[src/rtl/rtc_bus_sequencer.sv]
// Runs one single-byte read or write cycle on the RTC multiplexed AD bus per request.
// The address phase is always a write strobe. The data phase uses WR_n or RD_n depending on the latched operation.
module rtc_bus_sequencer #(
  parameter int T_SU  = 2,
  parameter int T_PW  = 8,
  parameter int T_HD  = 2,
  parameter int CNT_W = 4
) (
  input  logic       clock,
  input  logic       reset,
  input  logic       win,
  input  logic       rin,
  input  logic [7:0] address,
  input  logic [7:0] datain,
  output logic       donew,
  output logic       doner,
  output logic [7:0] dataout,
  output logic       busy,
  output logic       cs_n,
  output logic       rd_n,
  output logic       wr_n,
  output logic       ad_sel,
  output logic       ad_oe,
  output logic [7:0] ad_out,
  input  logic [7:0] ad_in
);

  localparam logic [CNT_W-1:0] SU_LAST = CNT_W'(T_SU - 1);
  localparam logic [CNT_W-1:0] PW_LAST = CNT_W'(T_PW - 1);
  localparam logic [CNT_W-1:0] HD_LAST = CNT_W'(T_HD - 1);

  typedef enum logic [2:0] {
    S_IDLE, S_A_SU, S_A_STB, S_A_HD, S_D_SU, S_D_STB, S_D_HD, S_DONE
  } state_t;

  state_t           state_q, state_d;
  logic [CNT_W-1:0] cnt_q, cnt_d;
  logic             op_wr_q, op_wr_d;
  logic [7:0]       addr_q, addr_d;
  logic [7:0]       data_q, data_d;
  logic [7:0]       dataout_q, dataout_d;
  logic             donew_q, donew_d;
  logic             doner_q, doner_d;
  logic             busy_q, busy_d;
  logic             cs_n_q, cs_n_d;
  logic             rd_n_q, rd_n_d;
  logic             wr_n_q, wr_n_d;
  logic             ad_sel_q, ad_sel_d;
  logic             ad_oe_q, ad_oe_d;
  logic [7:0]       ad_out_q, ad_out_d;
  logic             a_ph, d_ph;

  always_ff @(posedge clock or posedge reset) begin
    if (reset) begin
      state_q   <= S_IDLE;
      cnt_q     <= '0;
      op_wr_q   <= 1'b0;
      addr_q    <= '0;
      data_q    <= '0;
      dataout_q <= '0;
      donew_q   <= 1'b0;
      doner_q   <= 1'b0;
      busy_q    <= 1'b0;
      cs_n_q    <= 1'b1;
      rd_n_q    <= 1'b1;
      wr_n_q    <= 1'b1;
      ad_sel_q  <= 1'b1;
      ad_oe_q   <= 1'b0;
      ad_out_q  <= '0;
    end else begin
      state_q   <= state_d;
      cnt_q     <= cnt_d;
      op_wr_q   <= op_wr_d;
      addr_q    <= addr_d;
      data_q    <= data_d;
      dataout_q <= dataout_d;
      donew_q   <= donew_d;
      doner_q   <= doner_d;
      busy_q    <= busy_d;
      cs_n_q    <= cs_n_d;
      rd_n_q    <= rd_n_d;
      wr_n_q    <= wr_n_d;
      ad_sel_q  <= ad_sel_d;
      ad_oe_q   <= ad_oe_d;
      ad_out_q  <= ad_out_d;
    end
  end

  always_comb begin
    state_d   = state_q;
    cnt_d     = cnt_q + 1'b1;
    op_wr_d   = op_wr_q;
    addr_d    = addr_q;
    data_d    = data_q;
    dataout_d = dataout_q;

    case (state_q)
      S_IDLE: begin
        cnt_d = '0;
        if (win || rin) begin
          state_d = S_A_SU;
          op_wr_d = win;
          addr_d  = address;
          data_d  = datain;
        end
      end
      S_A_SU:  if (cnt_q == SU_LAST) begin state_d = S_A_STB; cnt_d = '0; end
      S_A_STB: if (cnt_q == PW_LAST) begin state_d = S_A_HD;  cnt_d = '0; end
      S_A_HD:  if (cnt_q == HD_LAST) begin state_d = S_D_SU;  cnt_d = '0; end
      S_D_SU:  if (cnt_q == SU_LAST) begin state_d = S_D_STB; cnt_d = '0; end
      S_D_STB: begin
        if (cnt_q == PW_LAST) begin
          state_d = S_D_HD;
          cnt_d   = '0;
          if (!op_wr_q) dataout_d = ad_in;
        end
      end
      S_D_HD:  if (cnt_q == HD_LAST) begin state_d = S_DONE;  cnt_d = '0; end
      S_DONE: begin
        state_d = S_IDLE;
        cnt_d   = '0;
      end
      default: begin
        state_d = S_IDLE;
        cnt_d   = '0;
      end
    endcase

    // Pins are decoded from the next state so every output comes straight from a flop.
    a_ph     = (state_d == S_A_SU) || (state_d == S_A_STB) || (state_d == S_A_HD);
    d_ph     = (state_d == S_D_SU) || (state_d == S_D_STB) || (state_d == S_D_HD);
    busy_d   = (state_d != S_IDLE);
    cs_n_d   = !(a_ph || d_ph);
    wr_n_d   = !((state_d == S_A_STB) || ((state_d == S_D_STB) && op_wr_d));
    rd_n_d   = !((state_d == S_D_STB) && !op_wr_d);
    ad_sel_d = !a_ph;
    ad_oe_d  = a_ph || (d_ph && op_wr_d);
    donew_d  = (state_d == S_DONE) && op_wr_d;
    doner_d  = (state_d == S_DONE) && !op_wr_d;
    if (a_ph)
      ad_out_d = addr_d;
    else if (d_ph && op_wr_d)
      ad_out_d = data_d;
    else
      ad_out_d = ad_out_q;
  end

  assign donew   = donew_q;
  assign doner   = doner_q;
  assign dataout = dataout_q;
  assign busy    = busy_q;
  assign cs_n    = cs_n_q;
  assign rd_n    = rd_n_q;
  assign wr_n    = wr_n_q;
  assign ad_sel  = ad_sel_q;
  assign ad_oe   = ad_oe_q;
  assign ad_out  = ad_out_q;

endmodule

[config.mk]
export PLATFORM = ihp-sg13g2
export DESIGN_NAME = rtc_bus_sequencer
export DESIGN_NICKNAME = d
export VERILOG_FILES = /design/src/rtl/rtc_bus_sequencer.sv
export SDC_FILE = /design/constraint.sdc
export NUM_CORES = 1
export LEC_CHECK = 0
export ABC_AREA = 1
export BUFFER_PORTS_ARGS = -buffer_cell sg13g2_buf_4
export CAP_MARGIN = 20
export CORE_ASPECT_RATIO = 0.6
export CORE_MARGIN = 17
export CORE_UTILIZATION = 25
export CTS_BUF_LIST = sg13g2_buf_8
export DETAILED_ROUTE_END_ITERATION = 16
export SYNTH_ARGS = -nofsm -noshare
export SYNTH_HDL_FRONTEND = slang
export SYNTH_SLANG_ARGS = --single-unit
[constraint.sdc]
create_clock -name clock -period 2.2 [get_ports clock]
set_input_delay 0.66 -clock clock [delete_from_list [all_inputs] [get_ports clock]]
set_output_delay 0.66 -clock clock [all_outputs]
set_load 0.02 [all_outputs]
* Word level (Yosys, flattened, before mapping)
Cells that the tools add are included.
** Word-level totals
- Latch bits :: 0
- Register bits after elaboration :: 48
- Memories :: 0
- Output and inout port bits :: 24
- Word-level logic and storage cells :: 77
- Bits in read-only memories :: 0
- RAM bits :: 0
- Bits of input ports :: 28
** Operators by class
- Reductions and logical operators :: 25
- Bitwise operators :: 1
- Multiplexer cells :: 19
- Eq/ne operators :: 16
- Order comparisons :: 0
- Div/mod/pow operators :: 0
- Add/subtract/negate cells :: 1
- $mul :: 0
- Shift-type cells :: 0
** Operators with widths (count)
- 8-bit 2-to-1 mux :: 6
- 3-bit equality test (second input constant) :: 8
- 3-bit case mux with 8 select lines :: 1
- 3-bit 2-to-1 mux :: 7
- 3-bit by 2-bit equality test with 1-bit output (second input constant) :: 4
- 4-bit case mux with 3 select lines :: 1
- 1-bit logical OR :: 8
- 4-bit 2-to-1 mux :: 2
- 3-bit by 1-bit equality test with 1-bit output (second input constant) :: 2
- 1-bit logical AND :: 5
- 1-bit logical NOT :: 5
- 4-bit by 1-bit adder with 4-bit output (second input constant) :: 1
- 4-bit by 1-bit equality test with 1-bit output (second input constant) :: 1
- 4-bit by 3-bit equality test with 1-bit output (second input constant) :: 1
- 2-bit OR reduction :: 2
- 4-bit OR reduction :: 1
- 3-bit logical NOT :: 1
- 3-bit AND reduction :: 1
- 3-bit nonzero test :: 1
- 1-bit 2-to-1 mux :: 2
- 2-bit nonzero test :: 1
- 1-bit NOT :: 1

* Longest topological paths before layout
Gate-level depths: netlist of the first run.
- Depth in word-level cells :: 9
- Mapped depth :: 13
- Depth with buffers taken out :: 13

* Worst setup path before layout of the first run
OpenSTA, ideal clock, no wires.
- Path type :: in2reg
- Start point :: input win
- End point :: register ad_out_q[0] (netlist: ad_out[0])
- Buffers on the path :: 1
- Library setup time :: 0.118 ns
- Stages :: 10
- Required time :: 2.082 ns
- Setup slack :: 0.638 ns
- Arrival time :: 1.443 ns
- Cell sequence :: o21ai_1 -> buf_4 -> nand2_2 -> nor2_1 -> nand3_1 -> nand2_1 -> nand2_2 -> nand2_2 -> nand2_1 -> nand2_1
** On the way
- Longest elaborated chain between the ends :: 8
- Elaborated cells between the ends (all ways) :: 23
- Classes of those cells :: eq/ne: 6; mux: 10; reduce/logical: 7
** Ends and longest elaborated chain
- start: declaration :: line 11 : input logic win,
- 1-bit logical OR :: line 100 : if (win || rin) begin
- 3-bit 2-to-1 mux :: line 100
- 3-bit case mux with 8 select lines :: line 97 : case (state_q)
- 3-bit equality test :: line 131 : d_ph = (state_d == S_D_SU) || (state_d == S_D_STB) || (state_d == S_D_HD);
- 1-bit logical OR (2 in series) :: line 131
- 1-bit logical AND :: line 142 : else if (d_ph && op_wr_d)
- 2-bit nonzero test (no source line)
- end signal: assignment :: line 85 : ad_out_q <= ad_out_d;
- end: declaration :: line 50 : logic [7:0] ad_out_q, ad_out_d;
Several ways; a longest one is shown, not always the timed one. The select of a mux whose other input is x is not followed.
A chain may end at the register's enable or synchronous reset.

* Worst setup path after layout of the first run
- Start point :: input win
- End point :: register ad_out_q[7] (netlist: ad_out[7])
** On the way
- Elaborated cells between the ends (all ways) :: 23
- Classes of those cells :: eq/ne: 6; mux: 10; reduce/logical: 7
** RTL lines
- 1-bit logical OR :: line 100
- 8-bit 2-to-1 mux :: line 100
- 8-bit 2-to-1 mux :: line 97
- net addr_d[7] :: line 39 : logic [7:0] addr_q, addr_d;
- 8-bit 2-to-1 mux :: line 140 : if (a_ph)
The timed path passes the listed nets, and every way through them passes these cells. The select of a mux whose other input is x is not followed.

==> run summary, run 1 <==
The worst setup path is captured at a flop. The run gives 0 as the well-tap cell count. The number of rows created at floorplan was 25. For the critical path data required time, the log shows 2.26 ns.

Kind of path behind the tightest hold check: reg -> reg. The final total negative setup slack is 0 ns, and the slew at the pin closest to its max-slew limit is 0.274 ns. The startpoint identified for the worst register-to-register timing path is state_q[2]$_DFF_PP0_. Derived from the worst setup path, the maximum achievable clock frequency is 0.599 GHz. The number of fill cells is 1010. After clock tree synthesis, the flow added hold-fix buffers numbering 0.

Count of input and output buffers: 51. The critical path is of the in -> reg type. After synthesis the cells add up to 3890 sq um. Data arrives at the worst endpoint at 1.72 ns.

During I/O placement, the number of pins put on the boundary was 52. The total overflow left after global routing is 0. The logs give 670 nW for the leakage power summed over all cells and 21 um for the routed wire length on Metal4. Counting cells, the worst reg-to-reg path comes to 11. Share of the synthesized area in the top cell type: 0.604.

Setup repair after global routing left no endpoint under its margin. Max-cap violation count: 0. TritonCTS built the clock tree. The count of nets left with antenna violations once routing finished came out at 0.

The via count of the first global-routing pass was 1681. The worst register-to-register path has a setup slack of 0.68 ns. Master cell of the clock root buffer: buf_8. The logs give 1 for the Yosys warning count and 0 for the antenna diode count. The number of cells produced by synthesis is 206. On the final layout, the worst clock skew is 0.00241 ns. After detailed routing, the wire length on Metal2 is 3.69 mm. Entering global routing, the biggest net connects 9 pins. The tools report the number of cells upsized or downsized after cts as 0. IR analysis of the VDD net gives a maximum drop of 11.8 mV.

Summed over all layers, the routed wires come to 7.12 mm. In the final design database the tool counted 309 nets. The number of detailed-routing iterations run before antenna repair was 4. At the end of routability-driven placement, the weighted congestion stood at 0.494.

After layout, the minimum clock period comes to 1.67 ns. The overall fraction of global-route tracks in use is 0.0389, and the die span in y is 131 um. The post-synthesis sequential area ratio is 0.604, and the number of buffers inserted during clock tree synthesis is 9. Most used flip-flop cell after synthesis: dfrbpq_1. The flow ran to the end, and the final reports show no timing, DRC or antenna violations.

The HPWL after detailed placement is 5.74 mm. Number of violations reported at the end of detailed-routing iteration 0: 87. The max-fanout violation count was 0. Metal3 wire length: 3.41 mm. Max-slew headroom at the worst pin: 0.891.

Number of nets in the synthesized netlist: 234. In this run the critical register-to-register path is captured at ad_out[7]$_DFFE_PP0P_. For this design the ratio of total power to cell area is 724 nW/um^2. The effective utilization at floorplan was 0.256. The number of cells traversed by the worst hold path works out to 1.

Clock-pin slew was measured on the worst setup and hold paths at 0.03 ns. Along the worst path, the maximum fanout reaches 7. The capture endpoint of the worst hold path is cnt_q[0]$_DFF_PP0_. The run gives 0.17 ns as the clock latency on the worst-skew pair. Dividing the detail-routed wire length by the instance count gives 25.5 um. The run gives 0.357 ns as the pre-CTS worst setup slack.

In the routed design, unresolved DRC markers number 0. The top layer reached by signal wires is Metal4. The number of vias in the routed layout was 1538.

The worst-case clock buffer depth came out at 2. The synthesized design spends more area on one cell type than any other, namely dfrbpq_1. The post-route clock period utilization is 0.759.

The chip width was 195 um; the area growth from synthesis to layout was 26.1%. The number of sinks handled by clock tree synthesis is 48. The die covers 25500 sq um. The number of failing hold endpoints at the final stage was 0. The number of vias per cell works out to 5.51. For the number of antenna violations at the first check in global routing, the log shows 0. In this run the most critical hold path is launched from cnt_q[0]$_DFF_PP0_. In this run the standard cell core region covers 15200 sq um.

The first-pass GRT wire length is 11.2 mm. The worst path meets setup with 0.531 ns of slack. Setup violations remaining at the end of the flow were counted as 0. The number of storage elements in the synthesis netlist is 48. For the number of H-tree branching levels, the log shows 3.

The mean instance size in the synthesized netlist works out to 18.9 sq um. By area the synthesized netlist is led by dfrbpq_1 (60%), nand2_1 (11%), mux2_1 (10%), nand3_1 (2.6%), nand2_2 (2.5%). The synthesized netlist contains 23 unique library cells. STA classifies the critical path startpoint as a primary input. The final-report max-slew violation count was 0.

The fraction of layout cells with a size suffix above 1 is 0.287, and the number of setup buffers added after CTS is 0.
-- kinds of logic after synthesis --
logic type / share of synthesized area
buffers and inverters: 0.0457
muxes: 0.113
AOI/OAI and AO/OA: 0.0256
and+or+nand+nor: 0.212
DFF: 0.604
-- Yosys cell counts, types with 2 or more instances --
master    count
a21oi_1       4
buf_4         3
dfrbpq_1     48
o21ai_1       3
nand2_2       9
nand3_1      11
inv_1        17
mux2_2        2
mux2_1       22
nor2_1       12
nand2_1      57
nand2b_1      2
nor2_2        2
a22oi_1       2
nor3_1        4
-- final cells by class --
class / instances / area [sq um] / area share
repair buffers: 68 / 873 / 0.178
multi-input cells: 135 / 1360 / 0.278
inverters: 19 / 111 / 0.0225
flip-flops and latches: 48 / 2350 / 0.479
clock buffers: 9 / 212 / 0.0432
-- placed cells by master (no fill, tap or decap) --
cell / n
nand2_2: 9
nand2b_1: 2
nand2_1: 57
nor2_2: 2
buf_8: 9
o21ai_1: 3
a21oi_1: 4
mux2_1: 22
or3_2: 1
inv_2: 1
dfrbpq_1: 48
mux2_2: 2
a21oi_2: 1
buf_2: 1
nand3_1: 11
nor3_1: 4
a22oi_1: 2
nor2b_1: 1
nor2_1: 12
nor3_2: 1
buf_4: 52
buf_1: 15
inv_1: 17
nand4_1: 1
inv_4: 1
-- per-stage QoR --
step | hold slack [ns] | cell area [sq um] | std cells | total power, mW | util
CTS | 0.296 | 4910 | 279 | 3.59 | 0.323
detailed placement | 0.288 | 4700 | 270 | 3.08 | 0.309
global route | 0.314 | 4910 | 279 | 3.79 | 0.323
global placement | 0.285 | 4700 | 270 | 3.06 | 0.309
finish | 0.294 | 4910 | 279 | 3.56 | 0.323
floorplan | 0.267 | 3890 | 206 | 2.70 | -
-- worst max-delay path, stage by stage --
cell and delay [ns]:
buf_4 0.06, o21ai_1 0.17, buf_1 0.20, buf_1 0.23
mux2_2 0.23, nand2_1 0.05, nand2_2 0.05, nand2_1 0.04
nand2_1 0.04
-- flip-flops by register name, summed over array words and instances, names as in the netlist --
name and cells:
ad_oe 1, ad_out 8, ad_sel 1, addr_q 8, busy 1, cnt_q 4
cs_n 1, data_q 8, dataout 8, doner 1, donew 1, op_wr_q 1
rd_n 1, state_q 3, wr_n 1
-- where the power goes --
group          internal, mW  switching [mW]
Combinational         0.554           0.707
Clock                 0.300           0.204
Sequential             1.69           0.103
-- worst max path at each step --
stage	start	to	slack, ns	depth (start not counted)
floorplan	reset	ad_oe$_DFF_PP0_	0.49	1
global placement	win	ad_out[3]$_DFFE_PP0P_	0.38	9
detailed placement	win	ad_out[3]$_DFFE_PP0P_	0.36	9
CTS	win	ad_out[3]$_DFFE_PP0P_	0.54	9
global route	win	ad_out[6]$_DFFE_PP0P_	0.44	9
finish	win	ad_out[7]$_DFFE_PP0P_	0.53	9
-- layer usage --
layer,up-vias,track usage
Metal5,-,0
Metal1,857,-
Metal2,667,0.0935
Metal4,0,0
Metal3,14,0.0655
Note: power is estimated with default switching activity, not from simulation.
==> inputs of run 2 (changes only) <==
==> constraint.sdc (replaced) <==
create_clock -name clock -period 1.5 [get_ports clock]
set_input_delay 0.45 -clock clock [delete_from_list [all_inputs] [get_ports clock]]
set_output_delay 0.45 -clock clock [all_outputs]
set_load 0.02 [all_outputs]
==> run 2 against run 1 <==
Net effect:
- combinational power increased by 60%
- setup slack got worse by 0.39 ns
- first-iteration DRC count fell by 8.0%
- critical path depth increased by 2
- critical endpoint unchanged
- largest power group unchanged
- via count rose by 2.6%
- non-clock buffer count rose by 5
- clock power increased by 49%
- highest routed layer unchanged
- die area is the same
- sequential share of layout area decreased by 1.0 points
- cell area grew 2.1%
==> run summary, run 2 (synthesis results as in run 1) <==
The run finished with clean final reports. 52 I/O pins were placed. The count of nets left with antenna violations once routing finished came out at 0. The worst setup path category is reg -> reg.

For this design the static power due to leakage is 668 nW. For this floorplan the total number of well-tap instances is 0. Dividing the detail-routed wire length by the instance count gives 25.7 um. In this run the critical register-to-register path is captured at ad_out[7]$_DFFE_PP0P_. At the worst endpoint, the arrival time is 1.41 ns.

Across the run, the number of max-cap violations was 0. STA classifies the critical path startpoint as a flop. Number of buffer and inverter instances along the worst setup path: 2. The wire-length estimate of the detail-placed layout is 5.76 mm. For the number of antenna violations at the first check in global routing, the log shows 0.

Leaving out fill and tap cells, the most frequent cell in the layout is nand2_1. The core region is 15200 sq um. Walking the worst path, the cells encountered are inv_1 > nor3_2 > nand2_2 > nand4_1 > nand2_1 > nand2b_1 > buf_1 > nand2_1 > nand2_2 > nand2_1 > nand2_1. Max-fanout violation count: 0. Entering global routing, the biggest net connects 9 pins.

The tools report the number of detailed-routing iterations run before antenna repair as 4. The first global-routing pass estimated 11.5 mm of wire. The tools report the startpoint of the worst hold path as ad_out[6]$_DFFE_PP0P_.

The library cells used most frequently in the layout, excluding fill and tap cells, are nand2_1 (56), buf_4 (51), dfrbpq_1 (48). The areal power density over the cells was 1070 nW/um^2. Row generation in the floorplan step produced 25 rows. The overall fraction of global-route tracks in use was 0.0402.

The tools report the number of failing hold endpoints at the final stage as 0. The final layout contains 314 nets. In this run the critical register-to-register path is launched from state_q[2]$_DFF_PP0_. The tools report the master cell of the clock root buffer as buf_8. The final number of setup-violating endpoints was 0. At the pin with the least slew margin, the transition time is 0.251 ns. Counting the fill cells in the layout gives 989.

Relative to the synthesized area, the layout overhead comes to 28.8%. Capture endpoint of the worst hold path: ad_out[6]$_DFFE_PP0P_. The min-delay analysis places its worst path in the category reg -> reg. Hold repair after CTS inserted 0 buffers. In this run the register-to-register setup slack is 0.14 ns. Along the worst path, the maximum fanout reaches 6.

After layout, the design draws a total of 5.39 mW. For this run, the slowest stage of the critical path takes 0.24 ns. For the final-report max-slew violation count, the log shows 0. By instance count, the cell type seen most on the critical path is nand2_1. The die covers 25500 sq um. Clock tree synthesis inserted a total of 9 buffers.

For the total congestion overflow, the log shows 0. The logs give 48 for the number of sinks handled by clock tree synthesis and 1801 for the via count of the first global-routing pass. Chip width: 195 um.

With fillers left out, the area of the finished cells amounts to 5020 sq um. TritonCTS built the clock tree. The routability congestion estimate from global placement is 0.501, and the fraction of layout cells with a size suffix above 1 is 0.317. The final layout contains routed wiring with a total length of 7.29 mm.

The tools report the final cell utilization of the core as 0.330. The dominant delay contributor by cell family on the critical path was simple AND/OR/NAND/NOR gates. The cell type of the slowest stage on the worst timing path was dfrbpq_1.

The clock reaches the later pin of the worst-skew pair after 0.17 ns. STA classifies the critical path endpoint as a flop. After detailed routing, the number of vias per cell comes to 5.56. Number of cells traversed by the worst hold path: 2.

The logs give 0.256 for the effective utilization at floorplan and 1578 for the number of vias in the routed layout. The longest clock path from root to sink contains 2 buffers. The shortest clock period the worst path allows after layout came out at 1.36 ns. The max-slew headroom at the worst pin was 0.900; the post-detailed-placement cell area was 4790 sq um. The post-route clock period utilization is 0.906, and the pre-CTS worst setup slack is -0.0407 ns. The detailed router finished its first iteration with 80 violations. Based on the critical path, the design can be clocked at up to 0.736 GHz. On the final layout, the worst clock skew is 0.00257 ns. For the worst-case vdd ir drop, the log shows 22.0 mV. The count of input and output buffers was 51. The critical path data required time is 1.55 ns. The clock-pin slew on the worst setup and hold paths was 0.03 ns. The floorplan step set the die height to 131 um. Worst path setup slack after routing: 0.141 ns. The logs give 3 for the number of H-tree branching levels and 0 for the number of remaining DRC errors. The number of cells on the worst reg-to-reg path came out at 11. The number of antenna diodes in the final layout is 0.
## run 2: cell types whose count changed in the layout (fill, tap and decap cells not counted), sizes merged
cell and delta:
buf +5
## run 2: repair_timing
item                       4_1_cts  5_1_grt
setup endpoints to repair        0        8
resized for setup                0        3
setup buffers                    0        0
## run 2: worst max-delay path by stage
stage / startpoint / to / slack (ns) / cells after the start
6_report: state_q[2]$_DFF_PP0_ / ad_out[7]$_DFFE_PP0P_ / 0.14 / 11
5_1_grt: state_q[2]$_DFF_PP0_ / ad_out[3]$_DFFE_PP0P_ / -0.01 / 10
4_1_cts: state_q[2]$_DFF_PP0_ / ad_out[7]$_DFFE_PP0P_ / 0.09 / 11
3_5_place_dp: win / ad_out[7]$_DFFE_PP0P_ / -0.04 / 9
3_3_place_gp: win / ad_out[7]$_DFFE_PP0P_ / -0.002 / 9
2_1_floorplan: reset / ad_oe$_DFF_PP0_ / 0.003 / 1
## run 2: through the flow
| stage | instances | TNS [ns] | hold WS (ns) |
|---|---|---|---|
| 4_1_cts | 284 | 0 | 0.295 |
| 3_5_place_dp | 275 | -0.0645 | 0.287 |
| 3_3_place_gp | 275 | -0.00191 | 0.283 |
| 6_report | 284 | 0 | 0.297 |
| 2_1_floorplan | 206 | 0 | 0.267 |
| 5_1_grt | 284 | -0.0122 | 0.319 |
## run 2: worst reg2reg max path: stages (launching register included)
cell and delay, ns:
dfrbpq_1 0.24, inv_1 0.12, nor3_2 0.16, nand2_2 0.09, nand4_1 0.10, nand2_1 0.09, nand2b_1 0.07, buf_1 0.14
nand2_1 0.09, nand2_2 0.04, nand2_1 0.05, nand2_1 0.04
## run 2: layer usage
layer | up-vias | wire length [um] | GRT usage
Metal4 | 0 | 68 | 0.000879
Metal2 | 706 | 3650 | 0.0896
Metal1 | 860 | - | -
Metal3 | 12 | 3570 | 0.0723
Metal5 | - | 0 | 0
## run 2: cell type report
cell class | count | area, sq um | area share
sequential | 48 | 2350 | 0.469
multi-input combinational | 135 | 1380 | 0.276
timing repair buffer | 73 | 960 | 0.191
clock buffer | 9 | 212 | 0.0423
inverter | 19 | 111 | 0.0221
## run 2: power by group
group          internal (mW)  switching, mW
combinational          0.928           1.09
clock                  0.441          0.309
sequential              2.47          0.149
==> inputs of run 3 (changes only) <==
--- a/config.mk
+++ b/config.mk
@@ -13,6 +13,7 @@
 export CORE_UTILIZATION = 25
 export CTS_BUF_LIST = sg13g2_buf_8
 export DETAILED_ROUTE_END_ITERATION = 16
+export RECOVER_POWER = 25
 export SYNTH_ARGS = -nofsm -noshare
 export SYNTH_HDL_FRONTEND = slang
 export SYNTH_SLANG_ARGS = --single-unit
==> run 3 against run 2 <==
Net effect:
- hold slack unchanged
- global-route usage stayed put
- sequential share of layout area is 0.26 points higher
- clock skew barely moved
- sequential power about the same
- sequential cell count did not move
- first-iteration DRC count is 8.8% higher
- setup slack worse by 0.0014 ns
- clock power barely moved
- combinational power is essentially flat
- critical endpoint is now ad_out[1]$_DFFE_PP0P_
==> run summary, run 3 (synthesis results as in run 1) <==
The run finished with clean final reports. The logs give 52 for the count of boundary I/O pins and 3.84 mW for the cell-internal power. For the worst-case clock buffer depth, the log shows 2. The number of rows created at floorplan is 25, and the number of H-tree branching levels is 3.

The leading cell type in the layout, fill and taps excluded was nand2_1. The overall fraction of global-route tracks in use was 0.0402; the final number of setup-violating endpoints was 0. The run gives 5.76 mm as the detailed-placement wirelength estimate. The max-fanout violation count was 0; the chip width was 195 um. The maximum clock skew at final layout was 0.00261 ns; the number of detailed-routing iterations run before antenna repair was 4.

The routability congestion estimate from global placement is 0.501, and the effective utilization at floorplan is 0.256. The portion of total power attributed to combinational logic is 0.374, and the largest net degree at the start of global routing is 9. The logs give 1585 for the number of vias in the routed layout and 11.5 mm for the first-pass GRT wire length.

The run gives 25500 sq um as the full die area. In the layout the commonest cells are nand2_1 (56), buf_4 (49), dfrbpq_1 (48). The count of nets left with antenna violations once routing finished came out at 0. Derived from the worst setup path, the maximum achievable clock frequency is 0.735 GHz.

Clock tree synthesis selected as its root buffer the cell buf_8. The logs give 3.59 mm for the Metal3 wire length and 0 for the number of remaining DRC errors. The clock-pin slew on the worst setup and hold paths works out to 0.03 ns.

Summed over all cells, the static leakage comes to 668 nW. The area growth from synthesis to layout is 28.1%. Across the run, the number of max-cap violations was 0. The logs give 5.39 mW for the total power and 0 for the final-report max-slew violation count. The via count of the first global-routing pass was 1801; the post-route clock period utilization was 0.907.

The tools report the number of failing hold endpoints at the final stage as 0. The fraction of power spent switching nets works out to 0.288. For the pin with the worst max-slew slack, the measured transition is 0.251 ns. The total area inside the core boundary comes to 15200 sq um. STA classifies the critical path startpoint as a flop.

Cell type of the slowest stage on the worst timing path: dfrbpq_1. The fraction of layout cells with a size suffix above 1 was 0.299; the antenna diode count was 0. The total congestion overflow was 0; the average wire per standard cell was 25.7 um.

The signal on the critical path passes through inv_1 > nor3_2 > nand2_2 > nand4_1 > a21oi_2 > buf_1 > nand2_1 > nand2_1 > nand2_1 > nand2_1. Port buffering added 51 buffers. The worst hold path belongs to the class reg -> reg. The share of total power in sequential cells was 0.487; the net switching component of the power was 1.55 mW.

The number of violations reported at the end of detailed-routing iteration 0 was 87. In this design, the stage delay of the slowest critical-path cell is 0.22 ns. The shortest clock period the worst path allows after layout came out at 1.36 ns.

The detailed router used layers up to and including Metal4. Post-CTS timing repair inserted 0 buffers for setup. The logs give 68 um for the routed wire length on Metal4 and 3.65 mm for the wire length on Metal2. The die span in y is 131 um, and the number of antenna violations at the first check in global routing is 0.

For the worst setup path, the data arrival time is 1.42 ns. At the later pin of the worst-skew pair, clock insertion delay measures 0.17 ns. Post-layout net count: 314. The number of sinks handled by clock tree synthesis is 48. Areal power density over the cells: 1080 nW/um^2. The worst setup path category was reg -> reg.

The number of vias per cell is 5.58, and the highest fanout seen on the critical path is 7. TritonCTS built the clock tree. For the worst-case vdd ir drop, the log shows 22.0 mV. Counting stages on the worst path, the most repeated cell is nand2_1. The total wirelength of the detailed-routed design was 7.30 mm; the smallest hold slack was 0.297 ns. The tools report the nature of the critical path endpoint as a flop. Data on the critical path is required at its endpoint by 1.56 ns. The tools report the max-slew headroom at the worst pin as 0.900.

For this floorplan the total number of well-tap instances is 0. The tools report the share of power burned in the clock network as 0.139. For the number of buffers inserted during clock tree synthesis, the log shows 9.
==> run 3: cell count changes in the layout (fill, tap and decap cells not counted), sizes merged <==
| cell | previous run | this run |
|---|---|---|
| dlygate4sd2 | 0 | 1 |
| buf | 82 | 81 |
==> run 3: cell type report <==
cell class	count	area (sq um)
clock buffers	9	212
fillers	994	10200
inverters	19	111
multi-input cells	135	1380
flip-flops and latches	48	2350
repair buffers	73	933
==> run 3: worst paths after layout <==
kind / end / from / depth (start not counted) / slack, ns
worst min register to register: ad_out[6]$_DFFE_PP0P_ / ad_out[6]$_DFFE_PP0P_ / 2 / 0.30
max in group asynchronous: data_q[1]$_DFF_PP0_ / reset / 4 / 0.30
worst min-delay path: ad_out[6]$_DFFE_PP0P_ / ad_out[6]$_DFFE_PP0P_ / 2 / 0.30
min in group asynchronous: dataout[6]$_DFFE_PP0P_ / reset / 2 / 0.72
worst max-delay path: ad_out[1]$_DFFE_PP0P_ / state_q[2]$_DFF_PP0_ / 10 / 0.14
worst max register to register: ad_out[1]$_DFFE_PP0P_ / state_q[2]$_DFF_PP0_ / 10 / 0.14
==> run 3: layer usage <==
metal   up-vias  GRT usage
Metal1      859          -
Metal2      714     0.0896
Metal3       12     0.0723
Metal4        0   0.000879
Metal5        -          0
==> run 3: critical path, delay by kind of cell (launching register included) <==
| family | cells | cell delay (ns) |
|---|---|---|
| compound gates | 1 | 0.15 |
| flops | 1 | 0.22 |
| simple gates | 7 | 0.56 |
| buf+inv | 2 | 0.30 |
==> run 3: what timing repair did <==
action | CTS | global route
resized for setup | 0 | 3
hold buffers | 0 | 0
endpoints found under the setup margin | 0 | 8
==> run 3: stage by stage <==
stage | util | instances | TNS [ns] | setup slack (ns) | instance area, sq um
finish | 0.328 | 284 | 0 | 0.139 | 4990
global route | 0.328 | 284 | -0.0122 | -0.0122 | 4990
CTS | 0.329 | 284 | 0 | 0.0878 | 5000
detailed placement | 0.315 | 275 | -0.0645 | -0.0407 | 4790
global placement | 0.315 | 275 | -0.00191 | -0.00191 | 4790
floorplan | - | 206 | 0 | 0.00320 | 3890
==> run 3: power by group through the flow <==
stage | Combinational [mW] | Sequential, mW | Clock (mW)
after floorplan | 1.28 | 2.68 | 0
after global placement | 1.98 | 2.64 | 0
after detailed placement | 2.01 | 2.64 | 0
after CTS | 2.03 | 2.62 | 0.771
after global routing | 2.26 | 2.66 | 0.817
final | 2.02 | 2.62 | 0.751
